The PDK used here is ASAP7 with modified .lib files: the timing, capacitance and power values were changed, while the .lef, .gds and wire RC files are unchanged. All results below are for the modified .lib, and differ from what the original PDK gives.

[src/rtl/btn_input_module.sv]
// Push-button front end: sync, debounce, press/release/long-press events.
// Ports: clk, rst (sync, active-high), btn_in -> btn_level, evt_* handshake.
module btn_input_module #(
  parameter int N_BTN = 4,
  parameter int DEBOUNCE_CYCLES = 250_000,
  parameter int LONG_CYCLES = 25_000_000,
  parameter int CNT_W = 25,
  parameter bit BTN_ACTIVE_LOW = 1'b0
) (
  input  logic             clk,
  input  logic             rst,
  input  logic [N_BTN-1:0] btn_in,
  output logic [N_BTN-1:0] btn_level,
  output logic             evt_valid,
  input  logic             evt_ready,
  output logic [1:0]       evt_idx,
  output logic [1:0]       evt_type,
  output logic             evt_overflow,
  input  logic             ovf_clr
);

  localparam logic [CNT_W-1:0] DB_LAST =
    CNT_W'(DEBOUNCE_CYCLES - 1);
  localparam logic [CNT_W-1:0] LONG_MAX =
    CNT_W'(LONG_CYCLES);
  localparam int NP = 3 * N_BTN;

  logic [N_BTN-1:0] sync1;
  logic [N_BTN-1:0] sync2;
  logic [N_BTN-1:0] s;
  logic [N_BTN-1:0] lvl_d;
  logic [CNT_W-1:0] db_cnt [N_BTN];
  logic [CNT_W-1:0] hold_cnt [N_BTN];
  logic [N_BTN-1:0] long_done;

  logic [N_BTN-1:0] press_p;
  logic [N_BTN-1:0] rel_p;
  logic [N_BTN-1:0] long_p;

  // Pending bit 3*c+t: t=0 press, t=1 long, t=2 release.
  logic [NP-1:0] pend;
  logic [NP-1:0] pulse;
  logic [NP-1:0] hit;
  logic [NP-1:0] take;
  logic [NP-1:0] drop;
  logic          found;
  logic          load;
  logic [1:0]    sel_idx;
  logic [1:0]    sel_type;

  function automatic logic [1:0] ev_code(input int t);
    case (t)
      0:       return 2'b01;
      1:       return 2'b11;
      default: return 2'b10;
    endcase
  endfunction

  assign s = sync2 ^ {N_BTN{BTN_ACTIVE_LOW}};

  always_ff @(posedge clk) begin
    if (rst) begin
      sync1     <= '0;
      sync2     <= '0;
      btn_level <= '0;
      lvl_d     <= '0;
      for (int i = 0; i < N_BTN; i++) begin
        db_cnt[i] <= '0;
      end
    end else begin
      sync1 <= btn_in;
      sync2 <= sync1;
      lvl_d <= btn_level;
      for (int i = 0; i < N_BTN; i++) begin
        if (s[i] == btn_level[i]) begin
          db_cnt[i] <= '0;
        end else if (db_cnt[i] == DB_LAST) begin
          db_cnt[i]    <= '0;
          btn_level[i] <= ~btn_level[i];
        end else begin
          db_cnt[i] <= db_cnt[i] + 1'b1;
        end
      end
    end
  end

  assign press_p = btn_level & ~lvl_d;
  assign rel_p   = ~btn_level & lvl_d;

  // Gated by the level so a long event can never trail its release.
  always_comb begin
    long_p = '0;
    for (int i = 0; i < N_BTN; i++) begin
      long_p[i] = btn_level[i] && !long_done[i]
                  && (hold_cnt[i] == LONG_MAX);
    end
  end

  always_ff @(posedge clk) begin
    if (rst) begin
      long_done <= '0;
      for (int i = 0; i < N_BTN; i++) begin
        hold_cnt[i] <= '0;
      end
    end else begin
      for (int i = 0; i < N_BTN; i++) begin
        if (!btn_level[i]) begin
          hold_cnt[i]  <= '0;
          long_done[i] <= 1'b0;
        end else begin
          if (hold_cnt[i] != LONG_MAX) begin
            hold_cnt[i] <= hold_cnt[i] + 1'b1;
          end
          if (long_p[i]) begin
            long_done[i] <= 1'b1;
          end
        end
      end
    end
  end

  always_comb begin
    pulse = '0;
    for (int c = 0; c < N_BTN; c++) begin
      pulse[3*c]   = press_p[c];
      pulse[3*c+1] = long_p[c];
      pulse[3*c+2] = rel_p[c];
    end
  end

  // Lowest flat index wins: lowest channel, then press/long/release.
  always_comb begin
    hit      = '0;
    found    = 1'b0;
    sel_idx  = '0;
    sel_type = '0;
    for (int c = 0; c < N_BTN; c++) begin
      for (int t = 0; t < 3; t++) begin
        if (!found && pend[3*c+t]) begin
          found         = 1'b1;
          hit[3*c+t]    = 1'b1;
          sel_idx       = 2'(c);
          sel_type      = ev_code(t);
        end
      end
    end
  end

  assign load = !evt_valid || evt_ready;
  assign take = load ? hit : '0;
  assign drop = pulse & pend & ~take;

  always_ff @(posedge clk) begin
    if (rst) begin
      pend <= '0;
    end else begin
      pend <= (pend & ~take) | pulse;
    end
  end

  always_ff @(posedge clk) begin
    if (rst) begin
      evt_valid <= 1'b0;
      evt_idx   <= '0;
      evt_type  <= '0;
    end else if (load) begin
      if (found) begin
        evt_valid <= 1'b1;
        evt_idx   <= sel_idx;
        evt_type  <= sel_type;
      end else begin
        evt_valid <= 1'b0;
      end
    end
  end

  // A drop in the same cycle as a clear keeps the flag set.
  always_ff @(posedge clk) begin
    if (rst) begin
      evt_overflow <= 1'b0;
    end else if (|drop) begin
      evt_overflow <= 1'b1;
    end else if (ovf_clr) begin
      evt_overflow <= 1'b0;
    end
  end

endmodule
[config.mk]
export PLATFORM = asap7
export DESIGN_NAME = btn_input_module
export DESIGN_NICKNAME = d
export VERILOG_FILES = /design/src/rtl/btn_input_module.sv
export SDC_FILE = /design/constraint.sdc
export NUM_CORES = 1
export LEC_CHECK = 0
export BC_NLDM_LIB_FILES = /design/modified/asap7sc7p5t_AO_RVT_FF_nldm_211120.lib /design/modified/asap7sc7p5t_INVBUF_RVT_FF_nldm_220122.lib /design/modified/asap7sc7p5t_OA_RVT_FF_nldm_211120.lib /design/modified/asap7sc7p5t_SIMPLE_RVT_FF_nldm_211120.lib /design/modified/asap7sc7p5t_SEQ_RVT_FF_nldm_220123.lib
export BUFFER_PORTS_ARGS = -buffer_cell BUFx2_ASAP7_75t_R
export CAP_MARGIN = 20
export CORE_ASPECT_RATIO = 1.75
export CORE_MARGIN = 2
export CORE_UTILIZATION = 25
export CORNER = BC
export CTS_CLUSTER_DIAMETER = 30
export DETAILED_ROUTE_END_ITERATION = 10
export SLEW_MARGIN = 15
export SYNTH_ARGS = -nofsm -noshare
export SYNTH_HDL_FRONTEND = slang
export SYNTH_SLANG_ARGS = --single-unit
[constraint.sdc]
# times in ps, capacitances in fF
create_clock -name clk -period 310 [get_ports clk]
set_clock_uncertainty 10 [all_clocks]
set_input_delay 0 -clock clk [delete_from_list [all_inputs] [get_ports clk]]
set_output_delay 0 -clock clk [all_outputs]
set_load 5 [all_outputs]
[asap7_excerpts/config.mk]
# From asap7/config.mk (excerpt)
# A value set with ?= is a default, which the design's own settings replace.
export DONT_USE_CELLS          = *x1p*_ASAP7* *xp*_ASAP7*
export DONT_USE_CELLS          += SDF* ICG*
export PLACE_DENSITY ?= 0.60
export MIN_ROUTING_LAYER       ?= M2
export MIN_CLK_ROUTING_LAYER   ?= M4
export MAX_ROUTING_LAYER       ?= M7
[asap7_excerpts/tech.lef]
# From asap7/lef/asap7_tech_1x_201209.lef (excerpt)
LAYER M2
  TYPE ROUTING ;
  DIRECTION HORIZONTAL ;
  WIDTH 0.018 ;
  PITCH 0.045 0.036 ;
END M2
LAYER M3
  TYPE ROUTING ;
  DIRECTION VERTICAL ;
  PITCH 0.036 ;
  WIDTH 0.018 ;
END M3
LAYER M4
  TYPE ROUTING ;
  DIRECTION HORIZONTAL ;
  PITCH 0.048 ;
  WIDTH 0.024 ;
END M4
LAYER M5
  TYPE ROUTING ;
  DIRECTION VERTICAL ;
  PITCH 0.048 ;
  WIDTH 0.024 ;
END M5
LAYER M6
  TYPE ROUTING ;
  DIRECTION HORIZONTAL ;
  PITCH 0.064 ;
  WIDTH 0.032 ;
END M6
LAYER M7
  TYPE ROUTING ;
  DIRECTION VERTICAL ;
  PITCH 0.064 ;
  WIDTH 0.032 ;
  TYPE ROUTING ;
  DIRECTION VERTICAL ;
END M7
# From asap7/lef/asap7sc7p5t_28_R_1x_220121a.lef (excerpt)
SITE asap7sc7p5t
  CLASS CORE ;
  SIZE 0.054 BY 0.270 ;
END asap7sc7p5t
[asap7_excerpts/setRC.tcl]
# From asap7/setRC.tcl (excerpt)
# Resistance in kohm and capacitance in fF, per um of wire. Final timing uses extracted values instead.
set_layer_rc -layer M2 -resistance 4.62311E-02 -capacitance 1.84542E-01
set_layer_rc -layer M3 -resistance 3.63251E-02 -capacitance 1.53955E-01
set_layer_rc -layer M4 -resistance 2.03083E-02 -capacitance 1.89434E-01
set_layer_rc -layer M5 -resistance 1.93005E-02 -capacitance 1.71593E-01
set_layer_rc -layer M6 -resistance 1.18619E-02 -capacitance 1.76146E-01
set_layer_rc -layer M7 -resistance 1.25311E-02 -capacitance 1.47030E-01
set_wire_rc -signal -resistance 3.23151E-02 -capacitance 1.73323E-01
set_wire_rc -clock -resistance 5.13971E-02 -capacitance 1.44549E-01
[asap7_excerpts/modified/cells.lib]
/* Modified .lib (not the original ASAP7 values) */
/* Excerpt of the modified library that the flow read. It holds, for a selection of cell families,
   the type with the most total area after synthesis of run 1. Some cells of the worst setup path
   after layout of run 1 are included. Delay tables are given for some arcs of that path, cut to the
   rows and columns near its slews and loads. Further tables are examples, with their first few
   index points only. Units and nominal conditions, the same in each file, are given once. Other
   cells, attributes and tables are omitted. */
/* /design/modified/asap7sc7p5t_AO_RVT_FF_nldm_211120.lib (modified) */
library (asap7sc7p5t_AO_RVT_FF_nldm_211120) {
  delay_model : table_lookup;
  capacitive_load_unit (1,ff);
  leakage_power_unit : "1pW";
  time_unit : "1ps";
  voltage_unit : "1V";
  nom_voltage : 0.77;
  lu_table_template (delay_template_7x7_x1) {
    variable_1 : input_net_transition;
    variable_2 : total_output_net_capacitance;
  }
  cell (AOI21x1_ASAP7_75t_R) {
    area : 0.11664;
    leakage_power () {
      value : 57.3627;
    }
    pin (Y) {
      direction : output;
      function : "(!A1 * !B) + (!A2 * !B)";
      max_capacitance : 23.04;
      timing () {
        related_pin : "A1";
        timing_sense : negative_unate;
        timing_type : combinational;
        cell_rise (delay_template_7x7_x1) {
          index_1 ("5, 10, 20");
          index_2 ("0.36, 0.72, 1.44");
          values ( \
            "6.98272, 8.19511, 10.5051", \
            "8.08277, 9.43057, 11.7806", \
            "9.58781, 11.1397, 13.9105" \
          );
        }
      }
    }
    pin (A1) {
      direction : input;
      capacitance : 1.40096;
    }
    pin (A2) {
      direction : input;
      capacitance : 1.23144;
    }
    pin (B) {
      direction : input;
      capacitance : 1.40303;
    }
  }
}
/* /design/modified/asap7sc7p5t_INVBUF_RVT_FF_nldm_220122.lib (modified) */
library (asap7sc7p5t_INVBUF_RVT_FF_nldm_211120) {
  lu_table_template (delay_template_7x7_x1) {
    variable_1 : input_net_transition;
    variable_2 : total_output_net_capacitance;
  }
  cell (BUFx2_ASAP7_75t_R) {
    area : 0.0729;
    leakage_power () {
      value : 60.0152;
    }
    pin (Y) {
      direction : output;
      function : "A";
      max_capacitance : 92.16;
      timing () {
        related_pin : "A";
        timing_sense : positive_unate;
        timing_type : combinational;
        cell_rise (delay_template_7x7_x1) {
          index_1 ("5, 10, 20");
          index_2 ("1.44, 2.88");
          values ( \
            "10.0097, 11.8137", \
            "11.2125, 13.0119", \
            "13.344, 15.1322" \
          );
        }
      }
    }
    pin (A) {
      direction : input;
      capacitance : 0.594353;
    }
  }
  cell (INVx1_ASAP7_75t_R) {
    area : 0.04374;
    leakage_power () {
      value : 16.9604;
    }
    pin (Y) {
      direction : output;
      function : "!A";
      max_capacitance : 46.08;
      timing () {
        related_pin : "A";
        timing_sense : negative_unate;
        timing_type : combinational;
        cell_rise (delay_template_7x7_x1) {
          index_1 ("5, 10");
          index_2 ("0.72, 1.44, 2.88");
          values ( \
            "5.86879, 8.10032, 12.47", \
            "7.5389, 10.0005, 14.3505" \
          );
        }
      }
    }
    pin (A) {
      direction : input;
      capacitance : 0.711065;
    }
  }
}
/* /design/modified/asap7sc7p5t_OA_RVT_FF_nldm_211120.lib (modified) */
library (asap7sc7p5t_OA_RVT_FF_nldm_211120) {
  lu_table_template (delay_template_7x7_x1) {
    variable_1 : input_net_transition;
    variable_2 : total_output_net_capacitance;
  }
  cell (OAI21x1_ASAP7_75t_R) {
    area : 0.11664;
    leakage_power () {
      value : 103.479;
    }
    pin (Y) {
      direction : output;
      function : "(!A1 * !A2) + (!B)";
      max_capacitance : 46.08;
      timing () {
        related_pin : "A1";
        timing_sense : negative_unate;
        timing_type : combinational;
        cell_rise (delay_template_7x7_x1) {
          index_1 ("5, 10, 20");
          index_2 ("0.72, 1.44, 2.88");
          values ( \
            "4.87942, 6.10563, 8.47808", \
            "5.84289, 7.04986, 9.42957", \
            "7.45082, 8.94368, 11.4928" \
          );
        }
      }
    }
    pin (A1) {
      direction : input;
      capacitance : 1.35074;
    }
    pin (A2) {
      direction : input;
      capacitance : 1.17602;
    }
    pin (B) {
      direction : input;
      capacitance : 1.50299;
    }
  }
}
/* /design/modified/asap7sc7p5t_SIMPLE_RVT_FF_nldm_211120.lib (modified) */
library (asap7sc7p5t_SIMPLE_RVT_FF_nldm_250407) {
  lu_table_template (delay_template_7x7) {
    variable_1 : input_net_transition;
    variable_2 : total_output_net_capacitance;
  }
  power_lut_template (power_template_7x7) {
    variable_1 : input_transition_time;
    variable_2 : total_output_net_capacitance;
  }
  cell (AND2x2_ASAP7_75t_R) {
    area : 0.08748;
    pin (Y) {
      direction : output;
      function : "(A * B)";
      max_capacitance : 92.16;
      timing () {
        related_pin : "B";
        timing_sense : positive_unate;
        timing_type : combinational;
        cell_rise (delay_template_7x7) {
          index_1 ("5, 10");
          index_2 ("1.44, 2.88");
          values ( \
            "9.75024, 11.4329", \
            "10.725, 12.4003" \
          );
        }
      }
    }
    pin (A) {
      direction : input;
      capacitance : 0.656011;
    }
    pin (B) {
      direction : input;
      capacitance : 0.669333;
    }
  }
  cell (AND3x1_ASAP7_75t_R) {
    area : 0.08748;
    cell_leakage_power : 43.848;
    leakage_power () {
      value : 43.848;
    }
    pin (Y) {
      direction : output;
      function : "(A * B * C)";
      max_capacitance : 46.08;
      internal_power () {
        related_pin : "C";
        rise_power (power_template_7x7) {
          index_1 ("5, 10, 20");
          index_2 ("0.72, 1.44, 2.88");
          values ( \
            "0.467141, 0.479827, 0.495136", \
            "0.453367, 0.465916, 0.481272", \
            "0.440587, 0.448796, 0.462475" \
          );
        }
      }
    }
    pin (A) {
      direction : input;
      capacitance : 0.757854;
    }
    pin (B) {
      direction : input;
      capacitance : 0.710439;
    }
    pin (C) {
      direction : input;
      capacitance : 0.748684;
    }
  }
  cell (NAND2x1_ASAP7_75t_R) {
    area : 0.08748;
    cell_leakage_power : 67.9112;
    leakage_power () {
      value : 67.9112;
    }
    pin (Y) {
      direction : output;
      function : "(!A) + (!B)";
      max_capacitance : 46.08;
      timing () {
        related_pin : "A";
        timing_sense : negative_unate;
        timing_type : combinational;
        cell_rise (delay_template_7x7) {
          index_1 ("5, 10");
          index_2 ("0.72, 1.44");
          values ( \
            "8.14269, 10.2451", \
            "9.86368, 11.9786" \
          );
        }
      }
      internal_power () {
        related_pin : "B";
        rise_power (power_template_7x7) {
          index_1 ("5, 10");
          index_2 ("0.72, 1.44");
          values ( \
            "0.31338, 0.342626", \
            "0.285821, 0.311195" \
          );
        }
      }
    }
    pin (A) {
      direction : input;
      capacitance : 1.13293;
    }
    pin (B) {
      direction : input;
      capacitance : 1.13458;
    }
  }
  cell (NOR2x1_ASAP7_75t_R) {
    area : 0.08748;
    cell_leakage_power : 31.6523;
    leakage_power () {
      value : 31.6523;
    }
    pin (Y) {
      direction : output;
      function : "(!A * !B)";
      max_capacitance : 46.08;
      timing () {
        related_pin : "A";
        timing_sense : negative_unate;
        timing_type : combinational;
        cell_rise (delay_template_7x7) {
          index_1 ("5, 10");
          index_2 ("0.72, 1.44, 2.88");
          values ( \
            "7.48223, 9.5654, 13.6398", \
            "8.8262, 10.9759, 15.0707" \
          );
        }
      }
    }
    pin (A) {
      direction : input;
      capacitance : 1.38359;
    }
    pin (B) {
      direction : input;
      capacitance : 1.40232;
    }
  }
  cell (OR3x1_ASAP7_75t_R) {
    area : 0.08748;
    cell_leakage_power : 82.2716;
    leakage_power () {
      value : 82.2716;
    }
    pin (Y) {
      direction : output;
      function : "(A) + (B) + (C)";
      max_capacitance : 46.08;
    }
    pin (A) {
      direction : input;
      capacitance : 0.562178;
    }
    pin (B) {
      direction : input;
      capacitance : 0.527341;
    }
    pin (C) {
      direction : input;
      capacitance : 0.55579;
    }
  }
  cell (OR3x4_ASAP7_75t_R) {
    area : 0.13122;
    pin (Y) {
      direction : output;
      function : "(A) + (B) + (C)";
      max_capacitance : 184.32;
      timing () {
        related_pin : "A";
        timing_sense : positive_unate;
        timing_type : combinational;
        cell_fall (delay_template_7x7) {
          index_1 ("10, 20, 40");
          index_2 ("2.88, 5.76");
          values ( \
            "35.1423, 38.6629", \
            "38.0439, 41.558", \
            "44.2881, 47.7865" \
          );
        }
      }
      timing () {
        related_pin : "C";
        timing_sense : positive_unate;
        timing_type : combinational;
        cell_fall (delay_template_7x7) {
          index_1 ("20, 40, 80");
          index_2 ("2.88, 5.76, 11.52");
          values ( \
            "38.26, 41.7813, 47.4358", \
            "41.7061, 45.2181, 50.8666", \
            "47.4985, 51.1126, 56.8809" \
          );
        }
      }
    }
    pin (A) {
      direction : input;
      capacitance : 0.562824;
    }
    pin (B) {
      direction : input;
      capacitance : 0.527447;
    }
    pin (C) {
      direction : input;
      capacitance : 0.552356;
    }
  }
  cell (OR5x1_ASAP7_75t_R) {
    area : 0.11664;
    pin (Y) {
      direction : output;
      function : "(A) + (B) + (C) + (D) + (E)";
      max_capacitance : 46.08;
      timing () {
        related_pin : "E";
        timing_sense : positive_unate;
        timing_type : combinational;
        cell_fall (delay_template_7x7) {
          index_1 ("10, 20, 40");
          index_2 ("1.44, 2.88, 5.76");
          values ( \
            "36.9315, 42.3005, 51.1348", \
            "38.4467, 43.8082, 52.6293", \
            "40.9349, 46.3019, 55.1559" \
          );
        }
      }
    }
    pin (A) {
      direction : input;
      capacitance : 0.487912;
    }
    pin (B) {
      direction : input;
      capacitance : 0.449331;
    }
    pin (C) {
      direction : input;
      capacitance : 0.447608;
    }
    pin (D) {
      direction : input;
      capacitance : 0.447957;
    }
    pin (E) {
      direction : input;
      capacitance : 0.483018;
    }
  }
  cell (XOR2x2_ASAP7_75t_R) {
    area : 0.16038;
    cell_leakage_power : 100.941;
    leakage_power () {
      value : 100.941;
    }
    pin (Y) {
      direction : output;
      function : "(A * !B) + (!A * B)";
      max_capacitance : 92.16;
      timing () {
        related_pin : "B";
        timing_sense : non_unate;
        timing_type : combinational;
        cell_rise (delay_template_7x7) {
          index_1 ("20, 40");
          index_2 ("1.44, 2.88, 5.76");
          values ( \
            "23.2489, 25.4001, 29.0666", \
            "26.8805, 29.0221, 32.6839" \
          );
        }
      }
    }
    pin (A) {
      direction : input;
      capacitance : 0.936076;
    }
    pin (B) {
      direction : input;
      capacitance : 1.01684;
    }
  }
}
/* /design/modified/asap7sc7p5t_SEQ_RVT_FF_nldm_220123.lib (modified) */
library (asap7sc7p5t_SEQ_RVT_FF_nldm_220123) {
  lu_table_template (delay_template_7x7) {
    variable_1 : input_net_transition;
    variable_2 : total_output_net_capacitance;
  }
  power_lut_template (passive_power_template_7x1) {
    variable_1 : input_transition_time;
  }
  cell (DFFHQNx1_ASAP7_75t_R) {
    area : 0.2916;
    leakage_power () {
      value : 120.558;
    }
    pin (QN) {
      direction : output;
      function : "IQN";
      max_capacitance : 46.08;
      timing () {
        related_pin : "CLK";
        timing_sense : non_unate;
        timing_type : rising_edge;
        cell_fall (delay_template_7x7) {
          index_1 ("10, 20, 40");
          index_2 ("2.88, 5.76");
          values ( \
            "47.4045, 57.1494", \
            "50.3854, 60.1335", \
            "54.6973, 64.4452" \
          );
        }
      }
    }
    pin (CLK) {
      direction : input;
      capacitance : 0.52723;
      internal_power () {
        when : "(!D * !QN)";
        fall_power (passive_power_template_7x1) {
          index_1 ("5, 10");
          values ( \
            "0.948919, 0.94126" \
          );
        }
      }
    }
    pin (D) {
      direction : input;
      capacitance : 0.627563;
    }
    ff (IQN,IQNN) {
      clocked_on : "CLK";
      next_state : "!D";
    }
  }
}
(results with the modified .lib)
Word level (Yosys, flattened, before mapping)
Memory sizes are Yosys's and may differ from the RTL's. Cells that the tools add are included.

Bits in registers: 38. RAM bits: 200. Input port bits: 8. Output and inout bits: 10. Word-level logic and storage cells: 268. Memories: 2.

$add $sub $neg: 8. Equal/unequal tests: 16. Multiplexer cells: 142. Bitwise operators: 37. Reduce and logical (&&, ||, !) cells: 47.

Memory list: db_cnt (words 4, bits a word 25, read ports 4, clocked after memory_dff 0, write ports 4, line 32) `logic [CNT_W-1:0] db_cnt [N_BTN];`; hold_cnt (words 4, bits a word 25, read ports 4, clocked after memory_dff 0, write ports 4, line 33) `logic [CNT_W-1:0] hold_cnt [N_BTN];`.

Operators with widths (count): 2-to-1 mux 25 bit (20); adder 25 x 1 -> 25 bit (second input constant) (8); 2-to-1 mux 1 bit (102); equality test 25 x 18 -> 1 bit (second input constant) (4); equality test 25 bit (second input constant) (4); inequality test 25 bit (second input constant) (4); 2-to-1 mux 2 bit (19); bitwise AND 12 bit (3); bitwise OR 1 bit (20); logical AND 1 bit (19); zero test 1 bit (16); 2-to-1 mux 12 bit (1); NOT 12 bit (1); bitwise OR 12 bit (1); OR reduction 12 bit (1); AND reduction 2 bit (5); bitwise AND 4 bit (2); NOT 1 bit (8); NOT 4 bit (2); OR reduction 2 bit (4); equality test 1 bit (4); nonzero test 2 bit (1); logical OR 1 bit (1).

Logic depth before layout (Yosys ltp)
Gate-level depths: netlist of run 1.

Depth in word-level cells: 39. Depth in mapped cells: 9. Depth with buffers taken out: 6.

Least setup slack after synthesis of run 1
OpenSTA, ideal clock, no wires.

Kind: reg-to-reg. Start point: memory hold_cnt[3][0]. End point: memory hold_cnt[3][17]. Setup time: 16.3 ps. Arrival time: 255.4 ps. Data required time: 283.7 ps. Slack: 28.3 ps. Cell stages (with the launch flop): 7. Path buffers: 0. Period minus slack after synthesis: 281.7 ps. Path through: DFFHQNx1 -> OR5x1 -> OR5x1 -> OR3x4 -> OR5x1 -> XOR2x2 -> AND2x2.

RTL lines (line): from (decl) (33).

Use of the excerpt's cells after synthesis of run 1
Cells by type: DFFHQNx1 (count 238, area of all instances 69.401 um^2); AND3x1 (count 157, area of all instances 13.734 um^2); NAND2x1 (count 120, area of all instances 10.498 um^2); OR3x1 (count 74, area of all instances 6.474 um^2); XOR2x2 (count 39, area of all instances 6.255 um^2); AND2x2 (count 62, area of all instances 5.424 um^2); OAI21x1 (count 43, area of all instances 5.016 um^2); INVx1 (count 62, area of all instances 2.712 um^2); BUFx2 (count 36, area of all instances 2.624 um^2); OR5x1 (count 17, area of all instances 1.983 um^2); NOR2x1 (count 21, area of all instances 1.837 um^2); AOI21x1 (count 12, area of all instances 1.400 um^2); OR3x4 (count 5, area of all instances 0.656 um^2); types not in the excerpt (18) (count 195, area of all instances 20.995 um^2); total (count 1081, area of all instances 149.008 um^2).

Cell delays on the worst setup path of the routed design of run 1
Loads are pin plus wire capacitance. Wire resistance can move a delay away from a plain table lookup.

Kind: reg-to-reg. Launch clock arrival: 47.6 ps.

Arcs: DFFHQNx1 (arc CLK->QN, edges rise->fall, wire delay to the input 0.0 ps, input transition 13.2 ps, load 3.89 fF, arc delay 51.7 ps); OR3x4 (arc A->Y, edges fall->fall, wire delay to the input 0.2 ps, input transition 33.5 ps, load 0.55 fF, arc delay 39.4 ps); OR5x1 (arc E->Y, edges fall->fall, wire delay to the input 0.0 ps, input transition 11.3 ps, load 4.81 fF, arc delay 48.0 ps); OR3x4 (arc C->Y, edges fall->fall, wire delay to the input 0.7 ps, input transition 35.7 ps, load 3.27 fF, arc delay 41.4 ps); OR5x1 (arc E->Y, edges fall->fall, wire delay to the input 0.3 ps, input transition 15.1 ps, load 2.36 fF, arc delay 41.0 ps); XOR2x2 (arc B->Y, edges fall->rise, wire delay to the input 0.2 ps, input transition 21.6 ps, load 0.83 fF, arc delay 22.6 ps); AND2x2 (arc B->Y, edges rise->rise, wire delay to the input 0.1 ps, input transition 6.1 ps, load 0.68 fF, arc delay 9.1 ps).

Arrival time: 302.3 ps. Data required time: 340.0 ps. Slack: 37.6 ps.

(results with the modified .lib)
==> results of run 1 <==
==> what timing repair did <==
item / 4_1_cts / 5_1_grt
hold buffers: 43 / 0
endpoints found under the setup margin: 0 / 0
gates resized for setup: 0 / 0
hold endpoints to repair: 26 / 0
==> synthesized netlist by cell type (all sizes together) <==
cell    instances  area share, %
OR4            46            3.2
AND5           11           0.86
OAI21          43            3.4
OR5            17            1.3
OA31            1           0.15
AO221           3           0.29
AO33            1          0.098
AND2           62            3.6
OA21            9           0.62
XOR2           39            4.2
OR3            79            4.8
AOI21          12           0.94
AO21           12           0.70
AO22            1          0.088
OR2            49            3.0
AND4           25            1.7
BUF            36            1.8
INV            62            1.8
AOI211          2           0.23
NOR3            3           0.32
AND3          157            9.2
XNOR2          10            1.1
NAND2         120            7.0
OA211          19            1.5
NOR2           21            1.2
OAI22           3           0.29
DFFHQN        238             47
==> logic make-up (layout without fill, tap and decap cells) <==
logic type | Yosys count | count (layout) | synth area share [%]
simple gates | 590 | 590 | 36.3
buf+inv | 98 | 161 | 3.58
flops | 238 | 238 | 46.6
compound gates | 106 | 106 | 8.27
xor+xnor | 49 | 49 | 5.27
==> per-stage QoR <==
stage	utilization (%)	cell area, sq um	std cells	setup WS, ps	hold slack, ps
2_1_floorplan	-	149	1081	28.3	-12.5
3_3_place_gp	26.5	156	1318	34.6	-2.11
3_5_place_dp	26.5	156	1318	34.2	-2.28
4_1_cts	27.9	164	1382	39.4	3.79
5_1_grt	27.9	164	1382	30.9	6.04
6_report	27.9	164	1382	37.6	5.49
==> worst max-delay path: cells and delay by family, from the launching register on <==
family	cells	cell delay, ps
XOR/XNOR	1	23
flip-flops	1	52
AND/OR/NAND/NOR	5	179
==> area by class of cell <==
cell class	instances	area share (%)
Timing Repair Buffer	78	3.62
Multi-Input combinational cell	745	45.2
Clock buffer	17	2.77
Tap cell	238	4.22
Sequential cell	238	42.2
Inverter	62	1.65
Clock inverter	4	0.390
==> flip-flops by register name (all words and copies together), names as in the netlist <==
register      flops
long_done         4
s                 4
evt_overflow      1
btn_level         4
sync1             4
hold_cnt        100
pend             12
evt_valid         1
db_cnt          100
evt_idx           2
lvl_d             4
evt_type          2
==> worst max path at each step <==
stage | start | depth (start not counted) | endpoint | slack [ps]
final | hold_cnt[3][8] | 6 | hold_cnt[3][17] | 38
after global routing | db_cnt[0][0] | 6 | db_cnt[0][20] | 31
after CTS | db_cnt[0][0] | 6 | db_cnt[0][20] | 39
after detailed placement | hold_cnt[3][8] | 6 | hold_cnt[3][17] | 34
after global placement | hold_cnt[3][8] | 6 | hold_cnt[3][17] | 35
after floorplan | hold_cnt[3][0] | 6 | hold_cnt[3][17] | 28
==> metal layers <==
metal	wire length [um]	global-route usage, %
M7	0	0
M6	0	0
M5	68	0.995
M4	101	0.686
M3	1310	8.13
M2	888	6.80
==> power by group through the flow <==
stage	clock network [W]	logic, W	registers (W)
final	0.000947	0.0000314	0.00151
after CTS	0.000967	0.0000319	0.00151
after detailed placement	0	0.0000185	0.00156
after floorplan	0	0.0000146	0.00156
after global placement	0	0.0000186	0.00156
after global routing	0.000994	0.0000330	0.00151
==> impl_metrics.toml, run 1 <==
[floorplan]
io_pins = 18
dieArea_sq_um = 815
core_sq_um = 590
fp.dieH_um = 36.3
initial_core_util_pct = 25.3
rows = 119
fp.dieW_um = 22.5

[timing]
tightest_slew_ps = 98.2
grt_setup_unrepaired = "no"
finalMaxSlewViolations = 0
finalHoldViolCount = 0
fin_crit_ps = 272
fmax_ghz = 3.67
relSlewSlack_pct = 69.3
setup_violations = 0
finalCritPeriodShare_pct = 87.9
fin_tns_setup_ps = 0

[final_layout]
ff_latch_area_sq_um = 69.4
drive_above_1_share_pct = 26.0
fin_nets = 1146
multi_input_area_sq_um = 74.3
fillers = 2538
syn_to_final_growth_pct = 10.4
diodes = 0
layout_commonest_cell = "DFFHQNx1"
most-common-layout-cells = "DFFHQNx1 (238), AND3x1 (157), NAND2x1 (120)"

[pwr]
power.total_w = 0.00249
leakage_nw = 84.0
p_comb_share_pct = 1.3
p_int_w = 0.00206
clock_power_share_pct = 38.1
netSwitchingPower_w = 0.000429
powerDensity_mw_per_mm2 = 15100
seqPwrFrac_pct = 60.7
sw_frac_of_total_pct = 17.2
ir_worst_vdd_mv = 6.13

[detailed_routing]
drc = 0
firstDrtPassIters = 4
drtIter0Drc = 188
wl_per_cell_um = 1.72
ant_nets = 0
via_count = 9066
drt-vias-per-instance = 6.56
postRouteWirelength_um = 2370

[synth]
seq_area_frac_synth_pct = 46.6
syn_inst = 1081
synth.yosys.warnings = 1
syn-cell-area_sq_um = 149
synthesis.nets = 1089
synth.avg_cell_area_sq_um = 0.138
ys_ff_latch = 238
ys_types = 31

[cts]
path_clk_slew_ps = 13
cts_setup_buffers = 0
ctsLongestPathBuffers = 3
clk_latency_ps = 49
cts-root-buf = "BUFx8"
cts_tree = "done"
cts-htree-levels = 1
cts_buffers = 13
clock_sinks = 238

[worst_setup_path]
path_cells = "OR3x4 -> OR5x1 -> OR3x4 -> OR5x1 -> XOR2x2 -> AND2x2"
r2r_slack_ps = 38
cp_max_fo = 6
cp_slowest_cell = "DFFHQNx1"
crit_type = "register to register"
cp-end-kind = "register"
worst-r2r-cell-count = 6
r2r-start = "hold_cnt[3][8]"
r2r_end = "hold_cnt[3][17]"
cp.required_ps = 340
cp_data_arrival_time_ps = 302
critPathLaunchType = "register"
critPathMaxStageDelay_ps = 52

[placed_design]
hpwl_um = 1700
place.gp.congestion = 0.536
portBuffers = 17

[global_route]
grt-ovfl-total = 0
grt_pass1_vias = 9052
grt_max_degree = 29
grt_usage_pct = 3.47
grt_pass1_wl_um = 3960

[worst_hold_path]
min_to = "evt_idx[1]"
whs_path_depth = 6
worst_hold_startpoint = "rst"
hp-class = "primary input to register"

[outcome]
outcome = "complete, no violations"

[run]
maxCapViolations = 0
(Power assumes the default switching activity.)
==> inputs of run 2 (changes only) <==
==> constraint.sdc (replaced) <==
# times in ps, capacitances in fF
create_clock -name clk -period 300 [get_ports clk]
set_clock_uncertainty 10 [all_clocks]
set_input_delay 0 -clock clk [delete_from_list [all_inputs] [get_ports clk]]
set_output_delay 0 -clock clk [all_outputs]
set_load 5 [all_outputs]
(results with the modified .lib)
==> run 2 against run 1 <==
- critical path depth stayed put
- flip-flop and latch count stayed put
- non-clock buffer count is 9 higher
- clock power hardly changed
- fmax hardly changed
- total power is 2.2% higher
- register-to-register slack worse by 9.9 ps
- die area stayed put
- sequential power is 3% higher
==> impl_metrics.toml, run 2 (synthesized netlist as in run 1, its figures left out) <==
[outcome]
outcome = "complete, no violations"

[cts]
cts-root-buf = "BUFx8"
path_clk_slew_ps = 14
cts_tree = "done"
cts.repair.resized = 0
cts_hold_buf = 43
cts_buffers = 13
cts-htree-levels = 1
clk_latency_ps = 49
ctsLongestPathBuffers = 3
clock_sinks = 238
cts_setup_buffers = 0

[final_layout]
fillers = 2533
most-common-layout-cells = "DFFHQNx1 (238), AND3x1 (157), NAND2x1 (120)"
syn_to_final_growth_pct = 10.6
layout_commonest_cell = "DFFHQNx1"
reg.largest.list = "db_cnt (100), hold_cnt (100), pend (12)"
diodes = 0
fin_util_pct = 27.9
drive_above_1_share_pct = 26.5
fin_nets = 1155

[floorplan]
dieArea_sq_um = 815
io_pins = 18
core_sq_um = 590
rows = 119
initial_core_util_pct = 25.3
fp.dieH_um = 36.3
fp.dieW_um = 22.5

[detailed_routing]
drc = 0
wl_per_cell_um = 1.74
ant_nets = 0
drt-vias-per-instance = 6.62
firstDrtPassIters = 4
via_count = 9195
drtIter0Drc = 126
postRouteWirelength_um = 2420

[timing]
finalMaxSlewViolations = 0
grt_setup_unrepaired = "no"
fin_tns_setup_ps = 0
fmax_ghz = 3.67
finalHoldViolCount = 0
setup_violations = 0
finalCritPeriodShare_pct = 90.7
tightest_slew_ps = 101
fin_crit_ps = 272
relSlewSlack_pct = 68.5

[worst_setup_path]
critPathMaxStageDelay_ps = 50
worst-r2r-cell-count = 6
critPathLaunchType = "register"
cp.required_ps = 326
path_cells = "OR5x1 -> OR4x1 -> OR4x1 -> OR4x1 -> XOR2x2 -> AND2x2"
cp_max_fo = 8
cp-end-kind = "register"
cp_slowest_cell = "DFFHQNx1"
crit_top_cell = "OR4x1"
crit_type = "register to register"
cp_data_arrival_time_ps = 298

[worst_hold_path]
whs_path_depth = 6
hp-class = "primary input to register"

[run]
maxCapViolations = 0

[global_route]
grt_pass1_wl_um = 3990
grt-ovfl-total = 0
grt_max_degree = 28
grt_pass1_vias = 8972
grt_usage_pct = 3.50

[placed_design]
hpwl_um = 1730
place.gp.congestion = 0.541
portBuffers = 17

[pwr]
ir_worst_vdd_mv = 5.14
powerDensity_mw_per_mm2 = 15400
leakage_nw = 84.8
## run 2: area by class of cell
cell class | count | area (sq um) | area share (%)
multi-input cells | 745 | 74.3 | 45.1
flip-flops and latches | 238 | 69.4 | 42.1
well taps | 238 | 6.94 | 4.21
repair buffers | 87 | 6.74 | 4.09
clock buffers | 19 | 4.62 | 2.81
inverters | 62 | 2.71 | 1.65
clock inverters | 1 | 0.0729 | 0.0442
## run 2: layer usage
layer / vias up / wire, um / global-route usage (%)
M1: 3886 / - / -
M2: 5088 / 919 / 6.83
M3: 182 / 1340 / 8.27
M4: 39 / 92 / 0.643
M5: 0 / 68 / 0.995
M6: 0 / 0 / 0
M7: - / 0 / 0
## run 2: metrics by stage
stage / power [W] / std cells / area, sq um / hold WS [ps] / setup WS (ps)
6_report: 0.00254 / 1390 / 165 / 2.44 / 27.8
2_1_floorplan: 0.00163 / 1081 / 149 / -12.5 / 18.3
4_1_cts: 0.00256 / 1390 / 165 / 2.62 / 30.7
3_3_place_gp: 0.00163 / 1327 / 157 / -2.20 / 27.8
5_1_grt: 0.00259 / 1390 / 165 / 2.38 / 25.9
3_5_place_dp: 0.00163 / 1327 / 157 / -2.52 / 26.7
## run 2: final timing paths
| path | slack (ps) | from | to |
|---|---|---|---|
| max | 28 | db_cnt[0][1] | db_cnt[0][20] |
| min | 2 | rst | pend[6] |
| max reg2reg | 28 | db_cnt[0][1] | db_cnt[0][20] |
| min reg2reg | 29 | sync1[0] | s[0] |
## run 2: critical path: cells and delay by family (launching register included)
kind | cells | cell delay (ps)
flip-flops | 1 | 50
AND/OR/NAND/NOR | 5 | 175
XOR/XNOR | 1 | 23
## run 2: where the power goes
| part | switching (W) | internal (W) |
|---|---|---|
| clock network | 0.000409 | 0.000540 |
| logic | 0.0000148 | 0.0000184 |
| registers | 0.00000208 | 0.00156 |
| total | 0.000426 | 0.00212 |
==> inputs of run 3 (changes only) <==
--- a/config.mk
+++ b/config.mk
@@ -14,6 +14,7 @@
 export CORNER = BC
 export CTS_CLUSTER_DIAMETER = 30
 export DETAILED_ROUTE_END_ITERATION = 10
+export REMOVE_ABC_BUFFERS = 1
 export SLEW_MARGIN = 15
 export SYNTH_ARGS = -nofsm -noshare
 export SYNTH_HDL_FRONTEND = slang
(results with the modified .lib)
==> run 3 against run 2 <==
- worst hold slack improved by 4.7 ps
- via count fell by 0.70%
- non-clock buffer count rose by 2
- combinational power rose by 2%
- global-route usage fell by 0.087 points
- critical path type unchanged
- largest cell class unchanged
- largest power group unchanged
- highest routed layer unchanged
==> impl_metrics.toml, run 3 (synthesized netlist as in run 1, its figures left out) <==
[outcome]
outcome = "complete, no violations"

[pwr]
clock_power_share_pct = 38.1
ir_worst_vdd_mv = 5.00
p_comb_share_pct = 1.3
seqPwrFrac_pct = 60.6
leakage_nw = 85.1
sw_frac_of_total_pct = 16.5
powerDensity_mw_per_mm2 = 15600
p_int_w = 0.00215
netSwitchingPower_w = 0.000425

[global_route]
grt_usage_pct = 3.41
grt_pass1_wl_um = 3920
grt_pass1_vias = 8960
grt_max_degree = 28
grt-ovfl-total = 0

[timing]
tightest_slew_ps = 97.8
grt_setup_unrepaired = "no"
fmax_ghz = 3.70
finalMaxSlewViolations = 0
relSlewSlack_pct = 69.4
finalCritPeriodShare_pct = 90.0
fin_tns_setup_ps = 0
fin_crit_ps = 270
setup_violations = 0
worst_slack_ps = 30.0
finalHoldViolCount = 0

[placed_design]
hpwl_um = 1650
post-place-cells = 1329
place_ws_ps = 25.0
portBuffers = 17
place.gp.congestion = 0.535
dpl_cell_area_sq_um = 157

[final_layout]
final-instance-count-excl-fill = 1391
syn_to_final_growth_pct = 10.8
fin_nets = 1157
layout_commonest_cell = "DFFHQNx1"
reg.largest.list = "db_cnt (100), hold_cnt (100), pend (12)"
drive_above_1_share_pct = 26.5
fin_area_sq_um = 165
most-common-layout-cells = "DFFHQNx1 (238), AND3x1 (157), NAND2x1 (120)"
diodes = 0

[cts]
cts_tree = "done"
clk_latency_ps = 50
cts_buffers = 13
cts-htree-levels = 1
clock_sinks = 238
ctsLongestPathBuffers = 3
path_clk_slew_ps = 14
cts-root-buf = "BUFx8"

[worst_setup_path]
cp-end-kind = "register"
r2r-start = "hold_cnt[3][2]"
critPathLaunchType = "register"
cp_data_arrival_time_ps = 300
r2r_end = "hold_cnt[3][17]"
worst-r2r-cell-count = 6
cp.required_ps = 330
crit_type = "register to register"
cp_max_fo = 6
r2r_slack_ps = 30

[worst_hold_path]
min_to = "lvl_d[0]"
whs_path_depth = 6
worst_hold_startpoint = "rst"
hp-class = "primary input to register"

[detailed_routing]
wl_per_cell_um = 1.69
drt-vias-per-instance = 6.56
via_count = 9131
ant_nets = 0
postRouteWirelength_um = 2350
drtIter0Drc = 209
firstDrtPassIters = 4
drc = 0

[floorplan]
fp.dieW_um = 22.5
io_pins = 18
rows = 119
core_sq_um = 590
fp.dieH_um = 36.3
dieArea_sq_um = 815
initial_core_util_pct = 25.3

[run]
maxCapViolations = 0
==> run 3: what timing repair did <==
item | in CTS | in global routing
hold endpoints to repair | 39 | 0
setup buffers | 0 | 0
hold buffers | 43 | 0
resized for setup | 0 | 0
==> run 3: power groups by stage <==
stage                     clock [W]  sequential, W  combinational, W
after floorplan                   0        0.00161         0.0000102
after global placement            0        0.00161         0.0000207
after detailed placement          0        0.00161         0.0000206
after CTS                  0.000998        0.00156         0.0000343
after global routing        0.00103        0.00156         0.0000356
final                      0.000980        0.00156         0.0000340
==> run 3: worst max path at each step <==
| stage | from | end | slack (ps) | cells past startpoint |
|---|---|---|---|---|
| floorplan | hold_cnt[3][0] | hold_cnt[3][17] | 18 | 6 |
| global placement | hold_cnt[3][2] | hold_cnt[3][17] | 27 | 6 |
| detailed placement | hold_cnt[3][2] | hold_cnt[3][17] | 25 | 6 |
| CTS | hold_cnt[3][2] | hold_cnt[3][17] | 30 | 6 |
| global route | hold_cnt[3][2] | hold_cnt[3][17] | 26 | 6 |
| finish | hold_cnt[3][2] | hold_cnt[3][17] | 30 | 6 |
==> run 3: cell type report <==
type / count / area, sq um
tap: 238 / 6.94
inverter: 62 / 2.71
multi-input combinational: 745 / 74.3
timing repair buffer: 89 / 6.91
clock inverter: 2 / 0.146
clock buffer: 17 / 4.75
sequential: 238 / 69.4
fill: 2533 / 425
==> run 3: worst max-delay path, stage by stage, from the launching register on <==
cell and delay, ps:
DFFHQNx1 51, OR5x1 39, OR5x1 48, OR3x4 41, OR5x1 41, XOR2x2 23
AND2x2 9
==> run 3: per-layer routing <==
| layer | wire [um] | GRT usage [%] | share of wire, % | vias to the layer above |
|---|---|---|---|---|
| M7 | 0 | 0 | 0 | - |
| M5 | 42 | 0.820 | 1.8 | 0 |
| M2 | 929 | 6.96 | 40 | 5046 |
| M6 | 0 | 0 | 0 | 0 |
| M1 | - | - | - | 3889 |
| M4 | 91 | 0.572 | 3.9 | 24 |
| M3 | 1280 | 7.96 | 55 | 172 |
==> run 3: through the flow <==
| step | utilization (%) | power, W | hold slack (ps) |
|---|---|---|---|
| floorplan | - | 0.00162 | -15.5 |
| global placement | 26.6 | 0.00163 | -3.43 |
| detailed placement | 26.6 | 0.00163 | -3.49 |
| CTS | 28.0 | 0.00260 | 5.90 |
| global route | 28.0 | 0.00262 | 7.00 |
| finish | 28.0 | 0.00257 | 7.18 |
